[config.mk]
export PLATFORM = ihp-sg13g2
export DESIGN_NAME = x_mem_play_ctrl_flat
export DESIGN_NICKNAME = d
export VERILOG_FILES = /design/src/rtl/x_mem_play_ctrl_if.sv /design/src/rtl/x_mem_play_ctrl.sv /design/src/flat_wrapper.sv
export SDC_FILE = /design/constraint.sdc
export NUM_CORES = 1
export LEC_CHECK = 0
export BUFFER_PORTS_ARGS = -buffer_cell sg13g2_buf_2
export CAP_MARGIN = 20
export CORE_MARGIN = 20
export CORE_UTILIZATION = 35
export CTS_CLUSTER_SIZE = 8
export DETAILED_ROUTE_END_ITERATION = 10
export PLACE_DENSITY_LB_ADDON = 0.25
export SLEW_MARGIN = 30
export SYNTH_ARGS = -nofsm -noshare
export SYNTH_HDL_FRONTEND = slang
export SYNTH_SLANG_ARGS = --single-unit
[constraint.sdc]
create_clock -name i_clk -period 1.5 [get_ports i_clk]
set_input_delay 0.225 -clock i_clk [delete_from_list [all_inputs] [get_ports i_clk]]
set_output_delay 0.225 -clock i_clk [all_outputs]
set_load 0.005 [all_outputs]
[src/rtl/x_mem_play_ctrl_if.sv]
// Host write handshake into the playback controller: valid/ready with address and data.
// The loader drives master, the controller is the slave.
interface x_mem_play_ctrl_if #(
    parameter int AW = 11,
    parameter int DW = 2
);
    logic          wr_valid;
    logic [AW-1:0] wr_addr;
    logic [DW-1:0] wr_data;
    logic          wr_ready;

    modport master (output wr_valid, wr_addr, wr_data, input wr_ready);
    modport slave  (input wr_valid, wr_addr, wr_data, output wr_ready);
endinterface

[src/rtl/x_mem_play_ctrl.sv]
// Arbiter and sequencer for a single-port 2048x2 sample RAM: host writes share the port
// with a rate-divided looping playback reader that has fixed priority.
module x_mem_play_ctrl #(
    parameter int DIV_W = 16,
    parameter int AW    = 11,
    parameter int DW    = 2
) (
    input  logic             i_clk,
    input  logic             i_nrst,
    x_mem_play_ctrl_if.slave wr,
    input  logic             i_play_en,
    input  logic [AW-1:0]    i_play_last,
    input  logic [DIV_W-1:0] i_div,
    output logic [AW-1:0]    o_mem_addr,
    output logic             o_mem_we,
    output logic [DW-1:0]    o_mem_wdata,
    input  logic [DW-1:0]    i_mem_rdata,
    output logic             o_smp_valid,
    output logic [DW-1:0]    o_smp_data,
    output logic             o_wrap,
    output logic             o_busy
);
    typedef enum logic [0:0] {IDLE, RUN} state_t;

    localparam logic [DIV_W-1:0] DIV_ONE = DIV_W'(1);
    localparam logic [AW-1:0]    PTR_ONE = AW'(1);

    state_t           state, state_nxt;
    logic [DIV_W-1:0] div_cnt;
    logic [AW-1:0]    rd_ptr;
    logic [AW-1:0]    last_q;
    logic             tick;
    logic             rd_slot;
    logic             rd_v1;
    logic             wrap1;

    assign tick    = (state == RUN) && (div_cnt == i_div);
    assign rd_slot = tick && i_play_en;
    assign o_busy  = (state == RUN);

    always_ff @(posedge i_clk or negedge i_nrst) begin
        // NOTE: all clocked state uses non-blocking assignment so every register sees
        // pre-edge values regardless of block ordering.
        if (!i_nrst) state <= IDLE;
        else         state <= state_nxt;
    end

    always_comb begin
        // NOTE: default first so no path through the case leaves state_nxt unassigned
        // (which would infer a latch).
        state_nxt = state;
        case (state)
            IDLE: if (i_play_en)  state_nxt = RUN;
            RUN:  if (!i_play_en) state_nxt = IDLE;
            default: state_nxt = IDLE;
        endcase
    end

    // The read slot steals the RAM port; the host write simply waits for the next free cycle.
    always_comb begin
        o_mem_addr  = wr.wr_addr;
        o_mem_we    = wr.wr_valid;
        o_mem_wdata = wr.wr_data;
        wr.wr_ready = 1'b1;
        if (rd_slot) begin
            o_mem_addr  = rd_ptr;
            o_mem_we    = 1'b0;
            wr.wr_ready = 1'b0;
        end
    end

    always_ff @(posedge i_clk or negedge i_nrst) begin
        if (!i_nrst) begin
            div_cnt <= '0;
            rd_ptr  <= '0;
            last_q  <= '0;
        end else if (state == IDLE) begin
            div_cnt <= '0;
            if (i_play_en) begin
                rd_ptr <= '0;
                last_q <= i_play_last;
            end
        end else begin
            div_cnt <= tick ? '0 : div_cnt + DIV_ONE;
            if (rd_slot) rd_ptr <= (rd_ptr == last_q) ? '0 : rd_ptr + PTR_ONE;
        end
    end

    // Two-stage read pipeline: RAM output is valid one cycle after the slot, then registered.
    always_ff @(posedge i_clk or negedge i_nrst) begin
        if (!i_nrst) begin
            rd_v1       <= 1'b0;
            wrap1       <= 1'b0;
            o_smp_valid <= 1'b0;
            o_smp_data  <= '0;
            o_wrap      <= 1'b0;
        end else begin
            rd_v1       <= rd_slot;
            wrap1       <= rd_slot && (rd_ptr == last_q);
            o_smp_valid <= rd_v1;
            o_wrap      <= rd_v1 && wrap1;
            if (rd_v1) o_smp_data <= i_mem_rdata;
        end
    end
endmodule

[src/flat_wrapper.sv]
// flat-port wrapper written by rule: the top's interface ports become plain ports
module x_mem_play_ctrl_flat 
#(
    parameter int DIV_W = 16,
    parameter int AW    = 11,
    parameter int DW    = 2
)
  (i_clk, i_nrst, i_play_en, i_play_last, i_div, o_mem_addr, o_mem_we, o_mem_wdata, i_mem_rdata, o_smp_valid, o_smp_data, o_wrap, o_busy, wr_wr_valid, wr_wr_addr, wr_wr_data, wr_wr_ready);
  x_mem_play_ctrl_if #(.AW(AW), .DW(DW)) wr_i ();
  input  logic i_clk;
  input  logic i_nrst;
  input  logic i_play_en;
  input  logic [AW-1:0] i_play_last;
  input  logic [DIV_W-1:0] i_div;
  output logic [AW-1:0] o_mem_addr;
  output logic o_mem_we;
  output logic [DW-1:0] o_mem_wdata;
  input  logic [DW-1:0] i_mem_rdata;
  output logic o_smp_valid;
  output logic [DW-1:0] o_smp_data;
  output logic o_wrap;
  output logic o_busy;
  input wire logic [$bits(wr_i.wr_valid)-1:0] wr_wr_valid;
  input wire logic [$bits(wr_i.wr_addr)-1:0] wr_wr_addr;
  input wire logic [$bits(wr_i.wr_data)-1:0] wr_wr_data;
  output wire logic [$bits(wr_i.wr_ready)-1:0] wr_wr_ready;
  assign wr_i.wr_valid = wr_wr_valid;
  assign wr_i.wr_addr = wr_wr_addr;
  assign wr_i.wr_data = wr_wr_data;
  assign wr_wr_ready = wr_i.wr_ready;
  x_mem_play_ctrl #(.DIV_W(DIV_W), .AW(AW), .DW(DW)) u_core (.i_clk(i_clk), .i_nrst(i_nrst), .wr(wr_i), .i_play_en(i_play_en), .i_play_last(i_play_last), .i_div(i_div), .o_mem_addr(o_mem_addr), .o_mem_we(o_mem_we), .o_mem_wdata(o_mem_wdata), .i_mem_rdata(i_mem_rdata), .o_smp_valid(o_smp_valid), .o_smp_data(o_smp_data), .o_wrap(o_wrap), .o_busy(o_busy));
endmodule
Word-level counts from Yosys, hierarchy flattened
Cells that the tools add are included.

Reduce and logical (&&, ||, !) cells: 7. Bitwise gates (word level): 1. Equality and inequality tests: 3. Multiplexer cells: 10. Add/subtract/negate cells: 2.

Operators by type and width (number): 11-bit 2-to-1 mux (5); 16-bit 2-to-1 mux (2); 16-bit by 1-bit adder with 16-bit output (second input constant) (1); 16-bit == test (1); 11-bit by 1-bit adder with 11-bit output (second input constant) (1); 11-bit == test (1); 1-bit logical AND (4); 2-bit AND reduction (2); 1-bit 2-to-1 mux (3); 2-bit inequality test (second input constant) (1); 2-bit nonzero test (1); 1-bit NOT (1).

Input port bits: 46. Output and inout bits: 20. Word-level logic and storage cells: 32. Flip-flop bits (word level): 45.

Depth between registers and ports, before layout
Gate-level depths: netlist of the first run.

Depth in word-level cells: 5. Depth in mapped cells: 8. Gate-level depth less buffers: 6.

Worst setup path after synthesis of the first run
No wires, ideal clock.

Path kind: register -> output. From: reg u_core.div_cnt[8]. To: out o_mem_addr[6]. Buffers on the path: 2. Required time: 1275 ps. Arrival time: 1154 ps. Slack: 121 ps. Stages on the path, launching flop included: 8. Path through: dfrbpq_1 xnor2_1 nand4_1 nor4_2 nand3_1 buf_4 buf_4 mux2_1.

Cells in the longest elaborated chain, start to end: 4.

Ends and longest elaborated chain: from (decl) (RTL line x_mem_play_ctrl.sv:29) `logic [DIV_W-1:0] div_cnt;`; from (signal assigned) (RTL line x_mem_play_ctrl.sv:84) `div_cnt <= tick ? '0 : div_cnt + DIV_ONE;`; 16-bit == test (RTL line x_mem_play_ctrl.sv:37) `assign tick = (state == RUN) && (div_cnt == i_div);`; 1-bit logical AND (RTL line x_mem_play_ctrl.sv:37); 1-bit logical AND (RTL line x_mem_play_ctrl.sv:38) `assign rd_slot = tick && i_play_en;`; 11-bit 2-to-1 mux (RTL line x_mem_play_ctrl.sv:65) `if (rd_slot) begin`; to (decl) (RTL line flat_wrapper.sv:15) `output logic [AW-1:0] o_mem_addr;`.

No other way between the ends.

Worst setup path in the final report of the first run
From: reg u_core.div_cnt[4]. To: out o_mem_addr[2].

The elaborated chain is that of the path after synthesis.

==> results of run 1 <==
-- power groups by stage --
stage               sequential (mW)  combinational, mW  clock, mW
floorplan                      1.71             0.0900          0
global placement               1.71              0.181          0
detailed placement             1.71              0.182          0
CTS                            1.69              0.185      0.505
global route                   1.70              0.202      0.549
finish                         1.69              0.183      0.487
-- state kept, by name, summed over array words and instances (netlist names) --
register / count
u_core.o_smp_valid: 1
u_core.wrap1: 1
u_core.div_cnt: 16
u_core.o_busy: 1
u_core.rd_v1: 1
u_core.last_q: 11
u_core.rd_ptr: 11
u_core.o_wrap: 1
u_core.o_smp_data: 2
-- what timing repair did --
action                                  CTS  global route
pin swaps                                10             6
gates resized for setup                   8            10
endpoints found under the setup margin   13            18
setup buffers                             6             5
-- per-stage QoR --
step / area [µm²] / worst slack [ns]
after floorplan: 4430 / 0.121
after global placement: 5230 / -0.0175
after detailed placement: 5230 / -0.0266
after CTS: 5440 / -0.115
after global routing: 5530 / -0.256
final: 5530 / -0.116
-- critical path: stages, from the launching register on --
cell and delay (ns):
dfrbpq_2 0.21, xnor2_1 0.10, nand4_1 0.16, nor4_2 0.17
nand3_1 0.11, buf_4 0.11, buf_8 0.09, mux2_1 0.13
buf_2 0.08
-- final cells by class --
class                           instances  area (µm²)
Multi-Input combinational cell        181        2090
Clock inverter                          3        16.3
Inverter                                8        43.5
Timing Repair Buffer                  113        1030
Sequential cell                        45        2220
Clock buffer                            9         131
Fill cell                             754        6730
-- cells in the final DEF, fill, tap and decap left out, drive strengths merged --
master | Yosys | layout
nor2 | 23 | 23
a21oi | 11 | 11
nor4 | 2 | 2
o21ai | 11 | 11
a22oi | 1 | 1
nor2b | 8 | 8
nand3 | 8 | 8
xor2 | 8 | 8
and4 | 2 | 2
mux2 | 21 | 21
nand4 | 11 | 11
or4 | 6 | 6
or2 | 2 | 2
buf | 10 | 122
dfrbpq | 45 | 45
inv | 8 | 11
and2 | 5 | 5
nor3 | 9 | 9
a21o | 1 | 1
nand2b | 5 | 5
nand2 | 15 | 15
xnor2 | 31 | 31
or3 | 1 | 1
-- per-layer routing --
layer   GRT usage [%]  share of wire, %  up-vias
Metal1              -                 -     1103
Metal2           13.8                56      891
Metal3           8.28                43       14
Metal4              0              0.83        0
Metal5              0                 0        -
-- cells by family (layout without fill, tap and decap cells) --
logic type      count (synthesis)  count (layout)  share of synthesized area [%]
mux                            21              21                           8.61
simple gates                   97              97                           20.4
flops                          45              45                           49.8
compound gates                 24              24                           5.04
buf+inv                        18             133                           3.36
xor+xnor                       39              39                           12.8
-- worst min path at each step --
stage / slack, ns / startpoint / endpoint
3_3_place_gp: 0.24 / u_core.rd_v1 / u_core.o_smp_valid
5_1_grt: 0.12 / i_play_en / u_core.o_busy
3_5_place_dp: 0.25 / u_core.rd_v1 / u_core.o_smp_valid
4_1_cts: 0.13 / i_play_en / u_core.o_busy
2_1_floorplan: 0.23 / u_core.rd_v1 / u_core.o_smp_valid
6_report: 0.13 / i_play_en / u_core.o_busy
==> flow_summary.yaml, run 1 <==
flow_run:
  maxCapViolations: 0
routing:
  vias_per_cell: 5.59
  wl_metal2_um: 5010
  drc: 0
  postRouteAntennaNets: 0
  drt-total-wl_um: 8920
  first_pass_iters: 4
  metal3_length_um: 3830
  first_iter_violations: 97
  vias: 2008
  wl_per_cell_um: 24.8
  routed-wl-metal4_um: 74
floorplanning:
  rows: 29
  coreArea_um2: 12300
  taps: 0
  io_pins: 66
  initial_core_util_pct: 36.1
  die_y_um: 152
  die_area_um2: 23200
  fp.dieW_um: 152
pwr:
  vdd_drop_max_v: 0.00328
  sw_frac_of_total_pct: 15.2
  p_leak_nw: 446
  p_int_mw: 2.00
  power.clock.fraction_pct: 20.6
  p_comb_share_pct: 7.7
  finalPower_mw: 2.36
  cellPowerDensity_nw_per_um2: 428
  power_frac_seq_pct: 71.7
  p_switching_mw: 0.360
setup_path:
  startpoint: "u_core.div_cnt[4]"
  endpoint_kind: "output pin"
  reg2regPathDepth: 10
  r2r-start: "u_core.div_cnt[4]"
  crit_path_start_kind: "flip-flop"
  cp-endpoint: "o_mem_addr[2]"
  arrival_ns: 1.39
  reg2reg_to: "u_core.rd_ptr[2]"
  criticalPathCategory: "reg -> out"
  crit_path_max_fanout: 8
  r2r_slack_ns: 0
  cp_data_required_time_ns: 1.27
synthesis:
  synth.top_cells.by_count: "45 x dfrbpq_1, 31 x xnor2_1, 23 x nor2_1, 21 x mux2_1, 15 x nand2_1"
  yosysWarnings: 1
  synth.area.top_cells: "dfrbpq_1 50%, xnor2_1 10%, mux2_1 8.6%, nor2_1 3.8%, nand4_1 2.7%"
  syn_area_um2: 4430
  synth_area_per_cell_um2: 18.1
  yosysTopAreaCellShare_pct: 49.8
  seq_area_frac_synth_pct: 49.8
  synth_cell_types: 26
  synth.most_common_cell: "dfrbpq_1"
  yosysTopAreaCell: "dfrbpq_1"
  synth_seq_cells: 45
  synth_fp_nets: 290
  postSynthCellCount: 244
  synthFlopType: "dfrbpq_1"
placement:
  dp_cells: 336
  dp_hpwl_um: 7200
  gp_congestion: 0.540
  portBuffers: 61
timing:
  hold_viol: 0
  fin_setup_tns_ns: -1.19
  drv_slew: 0
  hold_ws_ns: 0.131
  slew_headroom_pct: 90.5
  worstMarginPinSlew_ns: 0.237
  fin_worst_skew_ns: 0.00470
  rsz0062_at_grt: "true"
  fmax_ghz: 0.619
  drv_fanout: 0
  setup_viol: 13
  min_period_over_period_pct: 108
  worst_slack_ns: -0.116
  min_period_ns: 1.62
worst_hold_path:
  min_path_cells: 1
  min_path_type: "in -> reg"
cts:
  cts_made_buffers: 9
  cts_root_buf: "buf_4"
  cts_tree: "done"
  cts_num_sinks: 45
  clk_latency_ns: 0.23
  clk_pin_slew_worst_paths_ns: 0.04
  htree_levels: 3
  cts_buffer_depth: 2
  holdBufCountCts: 0
finish:
  postLayoutCoreUtil_pct: 45.1
  num_antenna_cells: 0
  nNetsFinal: 404
  syn_to_final_growth_pct: 24.9
  post_route_cells_drive_above_1_share_pct: 26.5
  final_cells: 359
status:
  failed_checks: "setup timing"
  status: "finished with violations"
global_route:
  grt_max_degree: 9
  overflow: 0
  grt_pass1_vias: 2202
  antenna_found_initial: 0
  grt_pass1_wl_um: 14100
  grt_use_total_pct: 5.37
Power figures use the tool's default switching activity.
==> inputs of run 2 (changes only) <==
RECOVER_POWER = 25   (was default)
==> run 2 against run 1 <==
  * The flow still finishes with violations (setup timing)
  * Sequential share of layout area about the same
  * Global-route usage is the same
  * Fmax shrank 0.20%
  * Largest cell class unchanged
  * Largest power group unchanged
  * Register-to-register slack is essentially flat
  * Utilization barely moved
  * Total power about the same
  * Critical path type unchanged
  * Combinational power barely moved
  * Clock power barely moved
  * Critical path depth did not move
==> flow_summary.yaml, run 2 (synthesized netlist as in run 1, its figures left out) <==
cts:
  cts_root_buf: "buf_4"
  clk_pin_slew_worst_paths_ns: 0.05
  clk_latency_ns: 0.23
  cts_buffer_depth: 2
  cts_made_buffers: 9
  htree_levels: 3
  cts_tree: "done"
  cts_num_sinks: 45
  holdBufCountCts: 0
global_route:
  grt_pass1_wl_um: 14100
  antenna_found_initial: 0
  overflow: 0
  grt_pass1_vias: 2202
  grt_use_total_pct: 5.37
  grt_max_degree: 9
finish:
  layout_commonest_cell: "buf_2"
  regMostFlops: "u_core.div_cnt"
  post_route_cells_drive_above_1_share_pct: 25.6
  top_regs: "u_core.div_cnt x16, u_core.last_q x11, u_core.rd_ptr x11"
  postLayoutCoreUtil_pct: 45.0
  final_cell_mix: "62 x buf_2, 45 x buf_1, 36 x dfrbpq_1"
  final_cells: 359
  largest_register_ffs: 16
  nNetsFinal: 404
  syn_to_final_growth_pct: 24.8
  num_antenna_cells: 0
pwr:
  p_int_mw: 2.00
  finalPower_mw: 2.36
  p_leak_nw: 446
  vdd_drop_max_v: 0.00328
  sw_frac_of_total_pct: 15.3
  p_comb_share_pct: 7.7
  power.clock.fraction_pct: 20.6
  power_frac_seq_pct: 71.7
  p_switching_mw: 0.361
  cellPowerDensity_nw_per_um2: 428
routing:
  first_iter_violations: 98
  drc: 0
  drt-total-wl_um: 8930
  first_pass_iters: 4
  vias_per_cell: 5.60
  vias: 2009
  wl_per_cell_um: 24.9
  postRouteAntennaNets: 0
timing:
  slew_headroom_pct: 90.9
  worstMarginPinSlew_ns: 0.228
  fin_setup_tns_ns: -1.23
  drv_fanout: 0
  fmax_ghz: 0.618
  drv_slew: 0
  min_period_over_period_pct: 108
  fin_worst_skew_ns: 0.00469
  worst_slack_ns: -0.119
  rsz0062_at_grt: "true"
  setup_viol: 13
  hold_viol: 0
  min_period_ns: 1.62
placement:
  dp_cells: 336
  dp_hpwl_um: 7200
  portBuffers: 61
  gp_congestion: 0.540
  place_ws_ns: -0.0266
floorplanning:
  coreArea_um2: 12300
  taps: 0
  rows: 29
  die_y_um: 152
  initial_core_util_pct: 36.1
  die_area_um2: 23200
  io_pins: 66
  fp.dieW_um: 152
status:
  status: "finished with violations"
  failed_checks: "setup timing"
setup_path:
  slowest_stage: "dfrbpq_2"
  cp_data_required_time_ns: 1.27
  path_delay_family: "simple AND/OR/NAND/NOR gates"
  crit_buf_inv: 3
  r2r-start: "u_core.div_cnt[4]"
  endpoint_kind: "output pin"
  arrival_ns: 1.39
  crit_path_max_fanout: 8
  crit_path_start_kind: "flip-flop"
  startpoint: "u_core.div_cnt[4]"
  crit_path_cell_trace: "xnor2_1 > nand4_1 > nor4_2 > nand3_1 > buf_4 > buf_8 > mux2_1 > buf_2"
  criticalPathCategory: "reg -> out"
  slowest_delay_ns: 0.21
worst_hold_path:
  min_path_type: "in -> reg"
  hp-start: "i_play_en"
flow_run:
  maxCapViolations: 0
## run 2: final timing paths
kind	end	slack (ns)	cells after the start
min reg2reg	u_core.o_smp_valid	0.25	0
max	o_mem_addr[2]	-0.12	8
min in group asynchronous	u_core.last_q[2]	0.21	1
min	u_core.o_busy	0.17	1
max reg2reg	u_core.rd_ptr[2]	-0.01	10
max in group asynchronous	u_core.last_q[0]	0.77	3
## run 2: timing repair
item,CTS,global route
pin swaps,10,6
setup buffers,6,5
endpoints found under the setup margin,13,18
gates cloned,0,0
resized for setup,8,10
## run 2: power groups by stage
stage | combinational [mW] | clock, mW | sequential [mW]
6_report | 0.182 | 0.488 | 1.69
3_3_place_gp | 0.181 | 0 | 1.71
3_5_place_dp | 0.182 | 0 | 1.71
5_1_grt | 0.201 | 0.549 | 1.70
4_1_cts | 0.185 | 0.505 | 1.69
2_1_floorplan | 0.0900 | 0 | 1.71
## run 2: layout make-up
class | count | area [µm²]
clock buffer | 9 | 131
fill | 756 | 6740
multi-input combinational | 181 | 2090
clock inverter | 3 | 16.3
timing repair buffer | 113 | 1020
sequential | 45 | 2220
inverter | 8 | 43.5
## run 2: through the flow
stage | cell area [µm²] | hold WS, ns
6_report | 5520 | 0.165
5_1_grt | 5520 | 0.158
4_1_cts | 5440 | 0.127
3_5_place_dp | 5230 | 0.247
3_3_place_gp | 5230 | 0.239
2_1_floorplan | 4430 | 0.226
## run 2: routing by layer
layer	track usage, %	vias up	wire length (µm)
Metal1	-	1104	-
Metal2	13.8	884	5050
Metal3	8.28	19	3810
Metal4	0	2	70
Metal5	0	-	5
## run 2: worst reg2reg max path: cells and delay by family (launching register included)
family | cells | stage delay, ns
and+or+nand+nor | 4 | 0.64
DFF | 1 | 0.21
xor gates and xnor gates | 1 | 0.10
AOI/OAI and AO/OA | 1 | 0.07
buffers and inverters | 4 | 0.36
